$ cat src/rtl/fft8_pipe.sv
`default_nettype none
// ============================================================================
// Module   : fft8_pipe (with helper fft8_bfly)
// Brief    : 3-stage pipelined 8-point radix-2 DIT FFT/IFFT with per-stage
//            scaling, saturation and a sticky overflow flag.
// Revision : 1.0 - initial release
// ============================================================================

module fft8_bfly #(
    parameter int DW    = 9,
    parameter int TW    = 10,
    parameter int SCALE = 1
) (
    input  logic signed [DW-1:0] i_a_re,
    input  logic signed [DW-1:0] i_a_im,
    input  logic signed [DW-1:0] i_b_re,
    input  logic signed [DW-1:0] i_b_im,
    input  logic        [1:0]    i_k,
    input  logic                 i_inv,
    output logic signed [DW-1:0] o_x_re,
    output logic signed [DW-1:0] o_x_im,
    output logic signed [DW-1:0] o_y_re,
    output logic signed [DW-1:0] o_y_im,
    output logic                 o_sat
);
    localparam int c_ww   = DW + 2;
    localparam int c_pw   = DW + TW;
    localparam int c_w707 = int'(0.70710678 * (2.0 ** (TW - 2)));
    localparam logic signed [DW-1:0]   c_min   = {1'b1, {(DW-1){1'b0}}};
    localparam logic signed [c_ww-1:0] c_max_w = c_ww'((1 << (DW - 1)) - 1);
    localparam logic signed [c_ww-1:0] c_min_w = c_ww'(-(1 << (DW - 1)));

    logic signed [c_pw-1:0] w_pf_re, w_pf_im;
    logic signed [c_ww-1:0] w_p_re, w_p_im, w_neg_re, w_neg_im;
    logic signed [c_ww-1:0] w_t_re, w_t_im;
    logic signed [c_ww-1:0] w_sum_re, w_sum_im, w_dif_re, w_dif_im;
    logic                   w_neg_sat;
    logic [3:0]             w_clip;

    // b * 0.7071 with round-half-up; the twiddle signs are applied afterwards
    assign w_pf_re = (c_pw'(i_b_re) * c_pw'(c_w707) + c_pw'(1 << (TW - 3))) >>> (TW - 2);
    assign w_pf_im = (c_pw'(i_b_im) * c_pw'(c_w707) + c_pw'(1 << (TW - 3))) >>> (TW - 2);
    assign w_p_re  = c_ww'(w_pf_re);
    assign w_p_im  = c_ww'(w_pf_im);

    assign w_neg_re = (i_b_re == c_min) ? c_max_w : -c_ww'(i_b_re);
    assign w_neg_im = (i_b_im == c_min) ? c_max_w : -c_ww'(i_b_im);

    always_comb begin
        w_neg_sat = 1'b0;
        w_t_re    = c_ww'(i_b_re);
        w_t_im    = c_ww'(i_b_im);
        case (i_k)
            2'd1: begin
                if (i_inv) begin
                    w_t_re = w_p_re - w_p_im;
                    w_t_im = w_p_re + w_p_im;
                end else begin
                    w_t_re = w_p_re + w_p_im;
                    w_t_im = w_p_im - w_p_re;
                end
            end
            2'd2: begin
                // forward multiplies by -j, inverse by +j
                if (i_inv) begin
                    w_t_re    = w_neg_im;
                    w_t_im    = c_ww'(i_b_re);
                    w_neg_sat = (i_b_im == c_min);
                end else begin
                    w_t_re    = c_ww'(i_b_im);
                    w_t_im    = w_neg_re;
                    w_neg_sat = (i_b_re == c_min);
                end
            end
            2'd3: begin
                if (i_inv) begin
                    w_t_re = -w_p_re - w_p_im;
                    w_t_im = w_p_re - w_p_im;
                end else begin
                    w_t_re = w_p_im - w_p_re;
                    w_t_im = -w_p_re - w_p_im;
                end
            end
            default: ;
        endcase
    end

    assign w_sum_re = c_ww'(i_a_re) + w_t_re;
    assign w_sum_im = c_ww'(i_a_im) + w_t_im;
    assign w_dif_re = c_ww'(i_a_re) - w_t_re;
    assign w_dif_im = c_ww'(i_a_im) - w_t_im;

    function automatic logic [DW:0] clip(input logic signed [c_ww-1:0] v);
        logic signed [c_ww-1:0] s;
        s = (SCALE != 0) ? (v >>> 1) : v;
        if (s > c_max_w)      clip = {1'b1, c_max_w[DW-1:0]};
        else if (s < c_min_w) clip = {1'b1, c_min_w[DW-1:0]};
        else                  clip = {1'b0, s[DW-1:0]};
    endfunction

    assign {w_clip[0], o_x_re} = clip(w_sum_re);
    assign {w_clip[1], o_x_im} = clip(w_sum_im);
    assign {w_clip[2], o_y_re} = clip(w_dif_re);
    assign {w_clip[3], o_y_im} = clip(w_dif_im);
    assign o_sat = w_neg_sat | (|w_clip);
endmodule

module fft8_pipe #(
    parameter int DW    = 9,
    parameter int TW    = 10,
    parameter int SCALE = 1
) (
    input  logic            clk,
    input  logic            rst,
    input  logic            in_valid,
    input  logic            in_inverse,
    input  logic [8*DW-1:0] in_re,
    input  logic [8*DW-1:0] in_im,
    output logic            out_valid,
    output logic            out_inverse,
    output logic [8*DW-1:0] out_re,
    output logic [8*DW-1:0] out_im,
    output logic            ovf,
    input  logic            ovf_clr
);
    logic [2:0][7:0][DW-1:0] re_q, re_d, im_q, im_d;
    logic [2:0][7:0][DW-1:0] src_re, src_im, bf_re, bf_im;
    logic [7:0][DW-1:0]      br_re, br_im;
    logic [2:0][3:0]         bf_sat;
    logic [2:0]              v_q, v_d, inv_q, inv_d, src_v, src_inv;
    logic                    ovf_q, ovf_d, sat_any;

    // Bit-reversed input ordering is a pure permutation of the input bus
    for (genvar n = 0; n < 8; n++) begin : g_bitrev
        localparam int c_src = ((n & 1) << 2) | (n & 2) | ((n >> 2) & 1);
        assign br_re[n] = in_re[c_src*DW +: DW];
        assign br_im[n] = in_im[c_src*DW +: DW];
    end

    assign src_re  = {re_q[1], re_q[0], br_re};
    assign src_im  = {im_q[1], im_q[0], br_im};
    assign src_v   = {v_q[1:0], in_valid};
    assign src_inv = {inv_q[1:0], in_inverse};

    for (genvar s = 0; s < 3; s++) begin : g_stage
        localparam int c_h = 1 << s;
        for (genvar b = 0; b < 4; b++) begin : g_bfly
            localparam int         c_j = b % c_h;
            localparam int         c_i = (b / c_h) * 2 * c_h + c_j;
            localparam logic [1:0] c_k = 2'(c_j << (2 - s));
            fft8_bfly #(.DW(DW), .TW(TW), .SCALE(SCALE)) u_bfly (
                .i_a_re (src_re[s][c_i]),
                .i_a_im (src_im[s][c_i]),
                .i_b_re (src_re[s][c_i + c_h]),
                .i_b_im (src_im[s][c_i + c_h]),
                .i_k    (c_k),
                .i_inv  (src_inv[s]),
                .o_x_re (bf_re[s][c_i]),
                .o_x_im (bf_im[s][c_i]),
                .o_y_re (bf_re[s][c_i + c_h]),
                .o_y_im (bf_im[s][c_i + c_h]),
                .o_sat  (bf_sat[s][b])
            );
        end
    end

    always_comb begin
        v_d     = src_v;
        inv_d   = src_inv;
        re_d    = re_q;
        im_d    = im_q;
        sat_any = 1'b0;
        for (int s = 0; s < 3; s++) begin
            if (src_v[s]) begin
                re_d[s] = bf_re[s];
                im_d[s] = bf_im[s];
            end
            sat_any = sat_any | (src_v[s] & (|bf_sat[s]));
        end
        ovf_d = (ovf_q & ~ovf_clr) | sat_any;
    end

    always_ff @(posedge clk or posedge rst) begin
        if (rst) begin
            re_q  <= '0;
            im_q  <= '0;
            v_q   <= '0;
            inv_q <= '0;
            ovf_q <= 1'b0;
        end else begin
            re_q  <= re_d;
            im_q  <= im_d;
            v_q   <= v_d;
            inv_q <= inv_d;
            ovf_q <= ovf_d;
        end
    end

    assign out_valid   = v_q[2];
    assign out_inverse = inv_q[2];
    assign out_re      = re_q[2];
    assign out_im      = im_q[2];
    assign ovf         = ovf_q;
endmodule

`default_nettype wire
$ cat config.mk
export PLATFORM = asap7
export DESIGN_NAME = fft8_pipe
export DESIGN_NICKNAME = d
export VERILOG_FILES = /design/src/rtl/fft8_pipe.sv
export SDC_FILE = /design/constraint.sdc
export NUM_CORES = 2
export LEC_CHECK = 0
export BUFFER_PORTS_ARGS = -buffer_cell BUFx4_ASAP7_75t_R
export CELL_PAD_IN_SITES_DETAIL_PLACEMENT = 0
export CELL_PAD_IN_SITES_GLOBAL_PLACEMENT = 2
export CORE_MARGIN = 1
export CORE_UTILIZATION = 36
export CORNER = TC
export DETAILED_ROUTE_END_ITERATION = 10
export GPL_TIMING_DRIVEN = 0
export HOLD_SLACK_MARGIN = 15.0
export MAX_ROUTING_LAYER = M5
export PLACE_DENSITY_LB_ADDON = 0.08
export SLEW_MARGIN = 20
export SYNTH_ARGS = -nofsm -noshare
export SYNTH_HDL_FRONTEND = slang
export SYNTH_HIERARCHICAL = 1
export SYNTH_MINIMUM_KEEP_SIZE = 0
export SYNTH_SLANG_ARGS = --single-unit
$ cat constraint.sdc
# times in ps, capacitances in fF
create_clock -name clk -period 2390 [get_ports clk]
set_clock_uncertainty 20 [all_clocks]
set_input_delay 119.5 -clock clk [delete_from_list [all_inputs] [get_ports clk]]
set_output_delay 119.5 -clock clk [all_outputs]
set_load 5 [all_outputs]
$ cat asap7_excerpts/config.mk
# From asap7/config.mk (excerpt)
# A value set with ?= is a default, which the design's own settings replace.
export DONT_USE_CELLS          = *x1p*_ASAP7* *xp*_ASAP7*
export DONT_USE_CELLS          += SDF* ICG*
export IO_PLACER_H             ?= M4
export IO_PLACER_V             ?= M5
export PLACE_DENSITY ?= 0.60
export MIN_ROUTING_LAYER       ?= M2
export MIN_CLK_ROUTING_LAYER   ?= M4
export MAX_ROUTING_LAYER       ?= M7
$ cat asap7_excerpts/tech.lef
# From asap7/lef/asap7_tech_1x_201209.lef (excerpt)
LAYER M2
  TYPE ROUTING ;
  DIRECTION HORIZONTAL ;
  WIDTH 0.018 ;
  PITCH 0.045 0.036 ;
END M2
LAYER M3
  TYPE ROUTING ;
  DIRECTION VERTICAL ;
  PITCH 0.036 ;
  WIDTH 0.018 ;
END M3
LAYER M4
  TYPE ROUTING ;
  DIRECTION HORIZONTAL ;
  PITCH 0.048 ;
  WIDTH 0.024 ;
END M4
LAYER M5
  TYPE ROUTING ;
  DIRECTION VERTICAL ;
  PITCH 0.048 ;
  WIDTH 0.024 ;
END M5
LAYER M6
  TYPE ROUTING ;
  DIRECTION HORIZONTAL ;
  PITCH 0.064 ;
  WIDTH 0.032 ;
END M6
LAYER M7
  TYPE ROUTING ;
  DIRECTION VERTICAL ;
  PITCH 0.064 ;
  WIDTH 0.032 ;
  TYPE ROUTING ;
  DIRECTION VERTICAL ;
END M7
# From asap7/lef/asap7sc7p5t_28_R_1x_220121a.lef (excerpt)
SITE asap7sc7p5t
  CLASS CORE ;
  SIZE 0.054 BY 0.270 ;
END asap7sc7p5t
$ cat asap7_excerpts/setRC.tcl
# From asap7/setRC.tcl (excerpt)
# kohm/um and fF/um, for estimates until the routed wires are extracted.
set_layer_rc -layer M2 -resistance 4.62311E-02 -capacitance 1.84542E-01
set_layer_rc -layer M3 -resistance 3.63251E-02 -capacitance 1.53955E-01
set_layer_rc -layer M4 -resistance 2.03083E-02 -capacitance 1.89434E-01
set_layer_rc -layer M5 -resistance 1.93005E-02 -capacitance 1.71593E-01
set_layer_rc -layer M6 -resistance 1.18619E-02 -capacitance 1.76146E-01
set_layer_rc -layer M7 -resistance 1.25311E-02 -capacitance 1.47030E-01
set_wire_rc -signal -resistance 3.23151E-02 -capacitance 1.73323E-01
set_wire_rc -clock -resistance 5.13971E-02 -capacitance 1.44549E-01
$ cat asap7_excerpts/cells.lib
/* Parts of the Liberty data used for synthesis and timing (excerpt, values as in the source). It
   holds, for a selection of cell families, the type with the most instances after synthesis. Some
   cells of the worst setup path after layout are included. Some of that path's arcs have their
   delay table, in full. Of an arc's conditions, only those that set its delay on the path are kept.
   The other tables are samples, cut to their first index points. Units and nominal conditions, the
   same in each file, are given once. Other cells, attributes and tables are omitted. */
/* asap7/lib/NLDM/asap7sc7p5t_AO_RVT_TT_nldm_211120.lib.gz */
library (asap7sc7p5t_AO_RVT_TT_nldm_211120) {
  delay_model : table_lookup;
  capacitive_load_unit (1,ff);
  leakage_power_unit : "1pW";
  time_unit : "1ps";
  voltage_unit : "1V";
  nom_temperature : 25;
  nom_voltage : 0.7;
  operating_conditions (PVT_0P7V_25C) {
    process : 1;
    temperature : 25;
    voltage : 0.7;
  }
  lu_table_template (delay_template_7x7_x1) {
    variable_1 : input_net_transition;
    variable_2 : total_output_net_capacitance;
  }
  cell (AO21x1_ASAP7_75t_R) {
    area : 0.08748;
    leakage_power () {
      value : 121.333;
    }
    pin (Y) {
      direction : output;
      function : "(A1 * A2) + (B)";
      max_capacitance : 46.08;
    }
    pin (A1) {
      direction : input;
      capacitance : 0.556025;
      rise_capacitance : 0.556025;
      fall_capacitance : 0.547479;
    }
    pin (A2) {
      direction : input;
      capacitance : 0.57002;
      rise_capacitance : 0.57002;
      fall_capacitance : 0.56961;
    }
    pin (B) {
      direction : input;
      capacitance : 0.570737;
      rise_capacitance : 0.56451;
      fall_capacitance : 0.570737;
    }
  }
  cell (AO221x1_ASAP7_75t_R) {
    area : 0.1458;
    pin (Y) {
      direction : output;
      function : "(A1 * A2) + (B1 * B2) + (C)";
      max_capacitance : 46.08;
      timing () {
        related_pin : "C";
        timing_sense : positive_unate;
        timing_type : combinational;
        when : "(A1 * !A2 * B1 * !B2)";
        cell_fall (delay_template_7x7_x1) {
          index_1 ("5, 10, 20, 40, 80, 160, 320");
          index_2 ("0.72, 1.44, 2.88, 5.76, 11.52, 23.04, 46.08");
          values ( \
            "29.3357, 32.9187, 38.8571, 49.1869, 68.3254, 105.827, 180.539", \
            "30.5744, 34.1732, 40.1273, 50.4464, 69.597, 107.093, 181.801", \
            "33.0316, 36.6469, 42.5917, 52.9165, 72.0667, 109.566, 184.281", \
            "37.7708, 41.3825, 47.3508, 57.5929, 76.772, 114.264, 188.982", \
            "45.1711, 48.9458, 55.1423, 65.6682, 84.9871, 122.51, 197.221", \
            "55.6067, 59.6719, 66.0975, 76.8383, 96.315, 134.085, 208.878", \
            "70.2011, 74.6807, 81.5841, 92.6948, 112.337, 150.068, 225.149" \
          );
        }
      }
    }
    pin (A1) {
      direction : input;
      capacitance : 0.47191;
      rise_capacitance : 0.464921;
      fall_capacitance : 0.47191;
    }
    pin (A2) {
      direction : input;
      capacitance : 0.437606;
      rise_capacitance : 0.435392;
      fall_capacitance : 0.437606;
    }
    pin (B1) {
      direction : input;
      capacitance : 0.517836;
      rise_capacitance : 0.517645;
      fall_capacitance : 0.517836;
    }
    pin (B2) {
      direction : input;
      capacitance : 0.484954;
      rise_capacitance : 0.484954;
      fall_capacitance : 0.479405;
    }
    pin (C) {
      direction : input;
      capacitance : 0.481658;
      rise_capacitance : 0.475252;
      fall_capacitance : 0.481658;
    }
  }
}
/* asap7/lib/NLDM/asap7sc7p5t_INVBUF_RVT_TT_nldm_220122.lib.gz */
library (asap7sc7p5t_INVBUF_RVT_TT_nldm_211120) {
  cell (INVx1_ASAP7_75t_R) {
    area : 0.04374;
    leakage_power () {
      value : 51.1588;
    }
    pin (Y) {
      direction : output;
      function : "!A";
      max_capacitance : 46.08;
    }
    pin (A) {
      direction : input;
      capacitance : 0.619928;
      rise_capacitance : 0.619928;
      fall_capacitance : 0.619647;
    }
  }
}
/* asap7/lib/NLDM/asap7sc7p5t_SIMPLE_RVT_TT_nldm_211120.lib.gz */
library (asap7sc7p5t_SIMPLE_RVT_TT_nldm_211120) {
  lu_table_template (delay_template_7x7_x1) {
    variable_1 : input_net_transition;
    variable_2 : total_output_net_capacitance;
  }
  power_lut_template (power_template_7x7_x1) {
    variable_1 : input_transition_time;
    variable_2 : total_output_net_capacitance;
  }
  cell (AND2x2_ASAP7_75t_R) {
    area : 0.08748;
    leakage_power () {
      value : 149.786;
    }
    pin (Y) {
      direction : output;
      function : "(A * B)";
      max_capacitance : 92.16;
    }
    pin (A) {
      direction : input;
      capacitance : 0.483326;
      rise_capacitance : 0.483326;
      fall_capacitance : 0.470103;
    }
    pin (B) {
      direction : input;
      capacitance : 0.526322;
      rise_capacitance : 0.526025;
      fall_capacitance : 0.526322;
    }
  }
  cell (FAx1_ASAP7_75t_R) {
    area : 0.20412;
    pin (CON) {
      direction : output;
      function : "(!A * !B) + (!A * !CI) + (!B * !CI)";
      max_capacitance : 46.08;
    }
    pin (SN) {
      direction : output;
      function : "(A * B * !CI) + (A * !B * CI) + (!A * B * CI) + (!A * !B * !CI)";
      max_capacitance : 46.08;
      timing () {
        related_pin : "CI";
        timing_sense : positive_unate;
        timing_type : combinational;
        when : "(!A * B)";
        cell_fall (delay_template_7x7_x1) {
          index_1 ("5, 10, 20, 40, 80, 160, 320");
          index_2 ("0.72, 1.44, 2.88, 5.76, 11.52, 23.04, 46.08");
          values ( \
            "36.7449, 50.4959, 77.5302, 131.435, 238.676, 453.394, 883.359", \
            "38.0219, 51.8179, 79.0035, 132.937, 240.497, 455.188, 885.15", \
            "40.9192, 54.6979, 82.2491, 136.04, 243.568, 458.322, 888.175", \
            "47.3049, 60.9557, 88.4718, 142.082, 249.458, 464.778, 894.464", \
            "57.1755, 72.532, 101.212, 154.739, 262.214, 477.259, 907.135", \
            "71.4704, 90.1304, 123.225, 181.182, 288.497, 502.744, 932.583", \
            "90.6232, 113.997, 154.368, 223.209, 340.79, 554.762, 982.931" \
          );
        }
      }
    }
    pin (A) {
      direction : input;
      capacitance : 1.82696;
      rise_capacitance : 1.82329;
      fall_capacitance : 1.82696;
    }
    pin (B) {
      direction : input;
      capacitance : 1.99671;
      rise_capacitance : 1.99586;
      fall_capacitance : 1.99671;
    }
    pin (CI) {
      direction : input;
      capacitance : 1.49446;
      rise_capacitance : 1.4923;
      fall_capacitance : 1.49446;
    }
  }
  cell (NAND2x1_ASAP7_75t_R) {
    area : 0.08748;
    leakage_power () {
      value : 91.2355;
    }
    pin (Y) {
      direction : output;
      function : "(!A) + (!B)";
      max_capacitance : 46.08;
    }
    pin (A) {
      direction : input;
      capacitance : 0.990183;
      rise_capacitance : 0.990183;
      fall_capacitance : 0.953971;
    }
    pin (B) {
      direction : input;
      capacitance : 0.990331;
      rise_capacitance : 0.988843;
      fall_capacitance : 0.990331;
    }
  }
  cell (XNOR2x2_ASAP7_75t_R) {
    area : 0.16038;
    leakage_power () {
      value : 236.537;
    }
    pin (Y) {
      direction : output;
      function : "(A * B) + (!A * !B)";
      max_capacitance : 92.16;
      internal_power () {
        related_pin : "B";
        when : "!A";
        rise_power (power_template_7x7_x1) {
          index_1 ("5, 10");
          index_2 ("1.44, 2.88, 5.76");
          values ( \
            "0.489691, 0.497529, 0.505231", \
            "0.485732, 0.493245, 0.500665" \
          );
        }
      }
    }
    pin (A) {
      direction : input;
      capacitance : 0.972655;
      rise_capacitance : 0.968393;
      fall_capacitance : 0.972655;
    }
    pin (B) {
      direction : input;
      capacitance : 0.940348;
      rise_capacitance : 0.940348;
      fall_capacitance : 0.83577;
    }
  }
}
# == The excerpt's cells in the synthesized netlist ==
# synth_cell_usage
cell,count,area_um2
INVx1,1882,82.319
AO21x1,1178,103.051
XNOR2x2,1141,182.994
AND2x2,1083,94.741
NAND2x1,965,84.418
FAx1,780,159.214
AO221x1,164,23.911
types not in the excerpt (62),7646,996.091
total,14839,1726.739

# == Worst setup path after layout, arc by arc ==
# Loads are pin plus wire capacitance. Wire resistance can move a delay away from a plain table lookup.
# layout_path_start
kind,reg2reg
launch_clk_at_ps,96.4
# layout_path_arcs
cell,pins,edges,wire_delay_in_ps,input_transition_ps,load_cap_fF,cell_delay_ps
DFFASRHQNx1,CLK to QN,rise to fall,0.0,15.7,0.66,55.4
INVx1,A to Y,fall to rise,0.0,20.2,5.05,29.3
BUFx2,A to Y,rise to rise,1.0,49.3,8.75,44.1
BUFx2,A to Y,rise to rise,1.6,45.0,11.41,47.8
XNOR2x2,B to Y,rise to fall,3.6,58.3,1.62,45.2
FAx1,CI to SN,fall to fall,0.1,13.1,1.73,58.0
AND2x2,A to Y,fall to fall,0.2,55.7,1.91,37.0
FAx1,A to CON,fall to rise,0.1,13.1,4.63,52.5
FAx1,CON to SN,rise to fall,0.0,100.7,1.53,33.7
FAx1,CI to CON,fall to rise,0.1,50.7,4.80,65.3
FAx1,CON to SN,rise to fall,0.0,106.9,0.74,26.3
INVx1,A to Y,fall to rise,0.1,36.7,1.91,22.1
[24 not listed],n/a,n/a,n/a,n/a,n/a,n/a
AOI21x1,B to Y,rise to fall,0.1,12.2,1.54,11.1
FAx1,CI to CON,fall to rise,0.1,24.7,0.66,24.1
INVx1,A to Y,rise to fall,0.0,42.4,1.56,18.7
FAx1,CI to CON,fall to rise,0.1,20.8,7.81,78.4
FAx1,CON to SN,rise to fall,0.0,159.5,0.58,29.0
BUFx2,A to Y,fall to fall,0.0,39.9,7.11,40.0
XNOR2x2,B to Y,fall to fall,2.0,31.5,0.61,30.4
OR4x1,B to Y,fall to fall,0.0,11.5,0.71,35.6
OR4x1,D to Y,fall to fall,0.1,14.1,2.88,48.7
OR4x1,B to Y,fall to fall,1.0,30.3,3.22,51.5
AO22x1,A2 to Y,fall to fall,1.1,32.5,3.02,40.4
AO221x1,C to Y,fall to fall,1.0,27.4,0.60,34.2
# layout_path_end
arrival_ps,1811.1
required_ps,2457.0
path_slack_ps,645.9

==> flow_summary.ini <==
[clock_tree]
clockBufferDepth = 3
cts_buffers = 29
hold_buffers = 3
cts_root_buffer = BUFx16f
clk_latency_ps = 113
cts_tree = done
cts_sinks = 439
cts.repair.resized = 0
cts_setup_buffers = 0
cts_max_level = 1
clkTransAtPathRegs_ps = 17

[floorplanning]
die_h_um = 71.3
design.die.area_um2 = 5080
num_rows = 256
initial_utilization = 0.361
io-pin-count = 296
die_w_um = 71.3
core_um2 = 4790

[route]
ant_nets = 0
via_count = 132000
wl_per_cell_um = 3.13
drt_iter0_drc = 3289
drtPass1Iterations = 4
wl_mm = 51.5
dr_wl_m4_mm = 2.77
m2_length_mm = 22.8
vias_per_cell = 8.06
drc = 0
wl_m3_mm = 25.3

[yosys]
netlist-cell-type-count = 69
synth_top_cells_by_area = XNOR2x2, DFFASRHQNx1, FAx1, AO21x1, AND2x2
async_flop_share = 1.00
yosys.area.top_type = XNOR2x2
synth_top_area_frac = 0.106
netlist_area_um2 = 1730
synth_ff_type = DFFASRHQNx1
synth_area_per_cell_um2 = 0.116
syn-instance-count = 14800
ys_seq_area_frac = 0.0964
ys_ff_latch = 439
ys_warn_count = 44

[timing]
max_clock_freq_mhz = 573
tns_ps = 0
setup_violations = 0
hold_violations = 0
rsz0062_at_grt = false
timing.final.crit_period_ps = 1744
max_slew_margin = 0.303
tightest_slew_ps = 223
min_period_over_period = 0.730
maxSlewViolCount = 0

[final_layout]
syn_to_final_growth_pct = 5.30
final_common_cell = INVx1
drive_above_1_share = 0.421
layout_common_cells = INVx1, AO21x1, XNOR2x2
fin_nets = 16600
antennaDiodeCount = 0

[setup_path]
cp-start-kind = register
cp_common_cell = FAx1
rr_endpoint = ovf$_DFF_PP0_
worst_path_max_delay_cell = FAx1
critical-path-top-delay-family = adder cells
cp.arrival_ps = 1811
slowest_delay_ps = 107
endpoint_kind = register
crit_buf_inv = 11
crit_path_end = ovf$_DFF_PP0_
criticalPathCategory = register to register
worstPathRequired_ps = 2457
r2r-start = im_q[141]$_DFFE_PP0P_
crit_cells = 44
reg2reg_slack_ps = 646
worst_r2r_path_depth = 44
startpoint = im_q[141]$_DFFE_PP0P_
cp_max_fo = 10

[global_routing]
grt_use_total = 0.152
grt_pass1_vias = 116000
grt_pass1_wl_mm = 74.0
grt_max_degree = 46
grt_overflow = 0

[status]
status = complete, no violations

[placement]
dp_hpwl_mm = 44.2
gp_congestion = 0.663
port_buffers = 257

[hold_path]
hp-class = input pin to register

[job]
maxCapViolCount = 0
==> layout make-up <==
| class | count | area [um2] |
|---|---|---|
| Clock inverter | 14 | 2.51 |
| Tap cell | 770 | 22.5 |
| Timing Repair Buffer | 273 | 31.2 |
| Clock buffer | 40 | 13.8 |
| Multi-Input combinational cell | 11400 | 1390 |
| Sequential cell | 439 | 166 |
| Fill cell | 25700 | 2970 |
| Buffer | 990 | 86.1 |
| Inverter | 1965 | 88.0 |
| Tie cell | 495 | 21.7 |
==> through the flow <==
stage | utilization | setup WS [ps] | hold WS [ps] | cells | cell area (um2)
2_1_floorplan | - | 900 | 33.9 | 15300 | 1750
3_3_place_gp | 0.376 | 407 | 52.0 | 16400 | 1800
3_5_place_dp | 0.377 | 638 | 52.2 | 16400 | 1800
4_1_cts | 0.380 | 625 | 16.3 | 16400 | 1820
5_1_grt | 0.380 | 560 | 31.6 | 16400 | 1820
6_report | 0.380 | 646 | 40.0 | 16400 | 1820
==> registers in the layout (all words and copies together), names as in the netlist <==
name / count
im_q: 144
out_im: 72
ovf: 1
inv_q: 3
v_q: 3
re_q: 144
out_re: 72
==> worst reg2reg max path, delay by kind of cell, from the launching register on <==
| kind | cells | stage delay [ps] |
|---|---|---|
| adders and majority gates | 12 | 608 |
| AOI/OAI and AO/OA | 7 | 221 |
| xor gates and xnor gates | 3 | 129 |
| buffers and inverters | 11 | 328 |
| DFF | 1 | 55 |
| and+or+nand+nor | 11 | 373 |
==> worst min path at each step <==
stage,from,to,slack (ps),depth (start not counted)
final,in_valid,v_q[0]$_DFF_PP0_,40,2
after CTS,rst,out_im[20]$_DFFE_PP0P_,16,3
after detailed placement,re_q[1]$_DFFE_PP0P_,re_q[1]$_DFFE_PP0P_,52,2
after global placement,im_q[29]$_DFFE_PP0P_,im_q[29]$_DFFE_PP0P_,52,2
after floorplan,inv_q[1]$_DFF_PP0_,inv_q[2]$_DFF_PP0_,34,1
after global routing,in_valid,v_q[0]$_DFF_PP0_,32,2
==> logic make-up (layout without fill, tap and decap cells) <==
| kind of cell | Yosys count | after routing | synth area share |
|---|---|---|---|
| AND/OR/NAND/NOR | 4568 | 4568 | 0.247 |
| AO/OA/AOI/OAI | 3713 | 3713 | 0.252 |
| XOR/XNOR | 1745 | 1745 | 0.163 |
| adder cells (fa/ha/maj) | 1417 | 1417 | 0.141 |
| flip-flops | 439 | 439 | 0.0964 |
| other | 2 | 495 | 0.0000507 |
| buffers and inverters | 2955 | 3282 | 0.101 |
==> per-layer routing <==
metal,part of all wire,global-route usage
M7,0,-
M6,0,-
M5,0.013,0.00945
M4,0.054,0.0158
M3,0.49,0.240
M2,0.44,0.299
==> Yosys cell counts (340+ instances only) <==
cell / count
AND2x2: 1083
AND3x1: 500
AO21x1: 1178
BUFx2: 703
DFFASRHQNx1: 439
FAx1: 780
INVx1: 1882
MAJx2: 617
NAND2x1: 965
NOR2x1: 458
OA21x2: 658
OR2x2: 340
OR3x1: 490
XNOR2x2: 1141
XOR2x2: 499
Power is left out: the tool's default activity adds up to more than one toggle a clock period on the data nets, which glitch-free logic cannot reach.
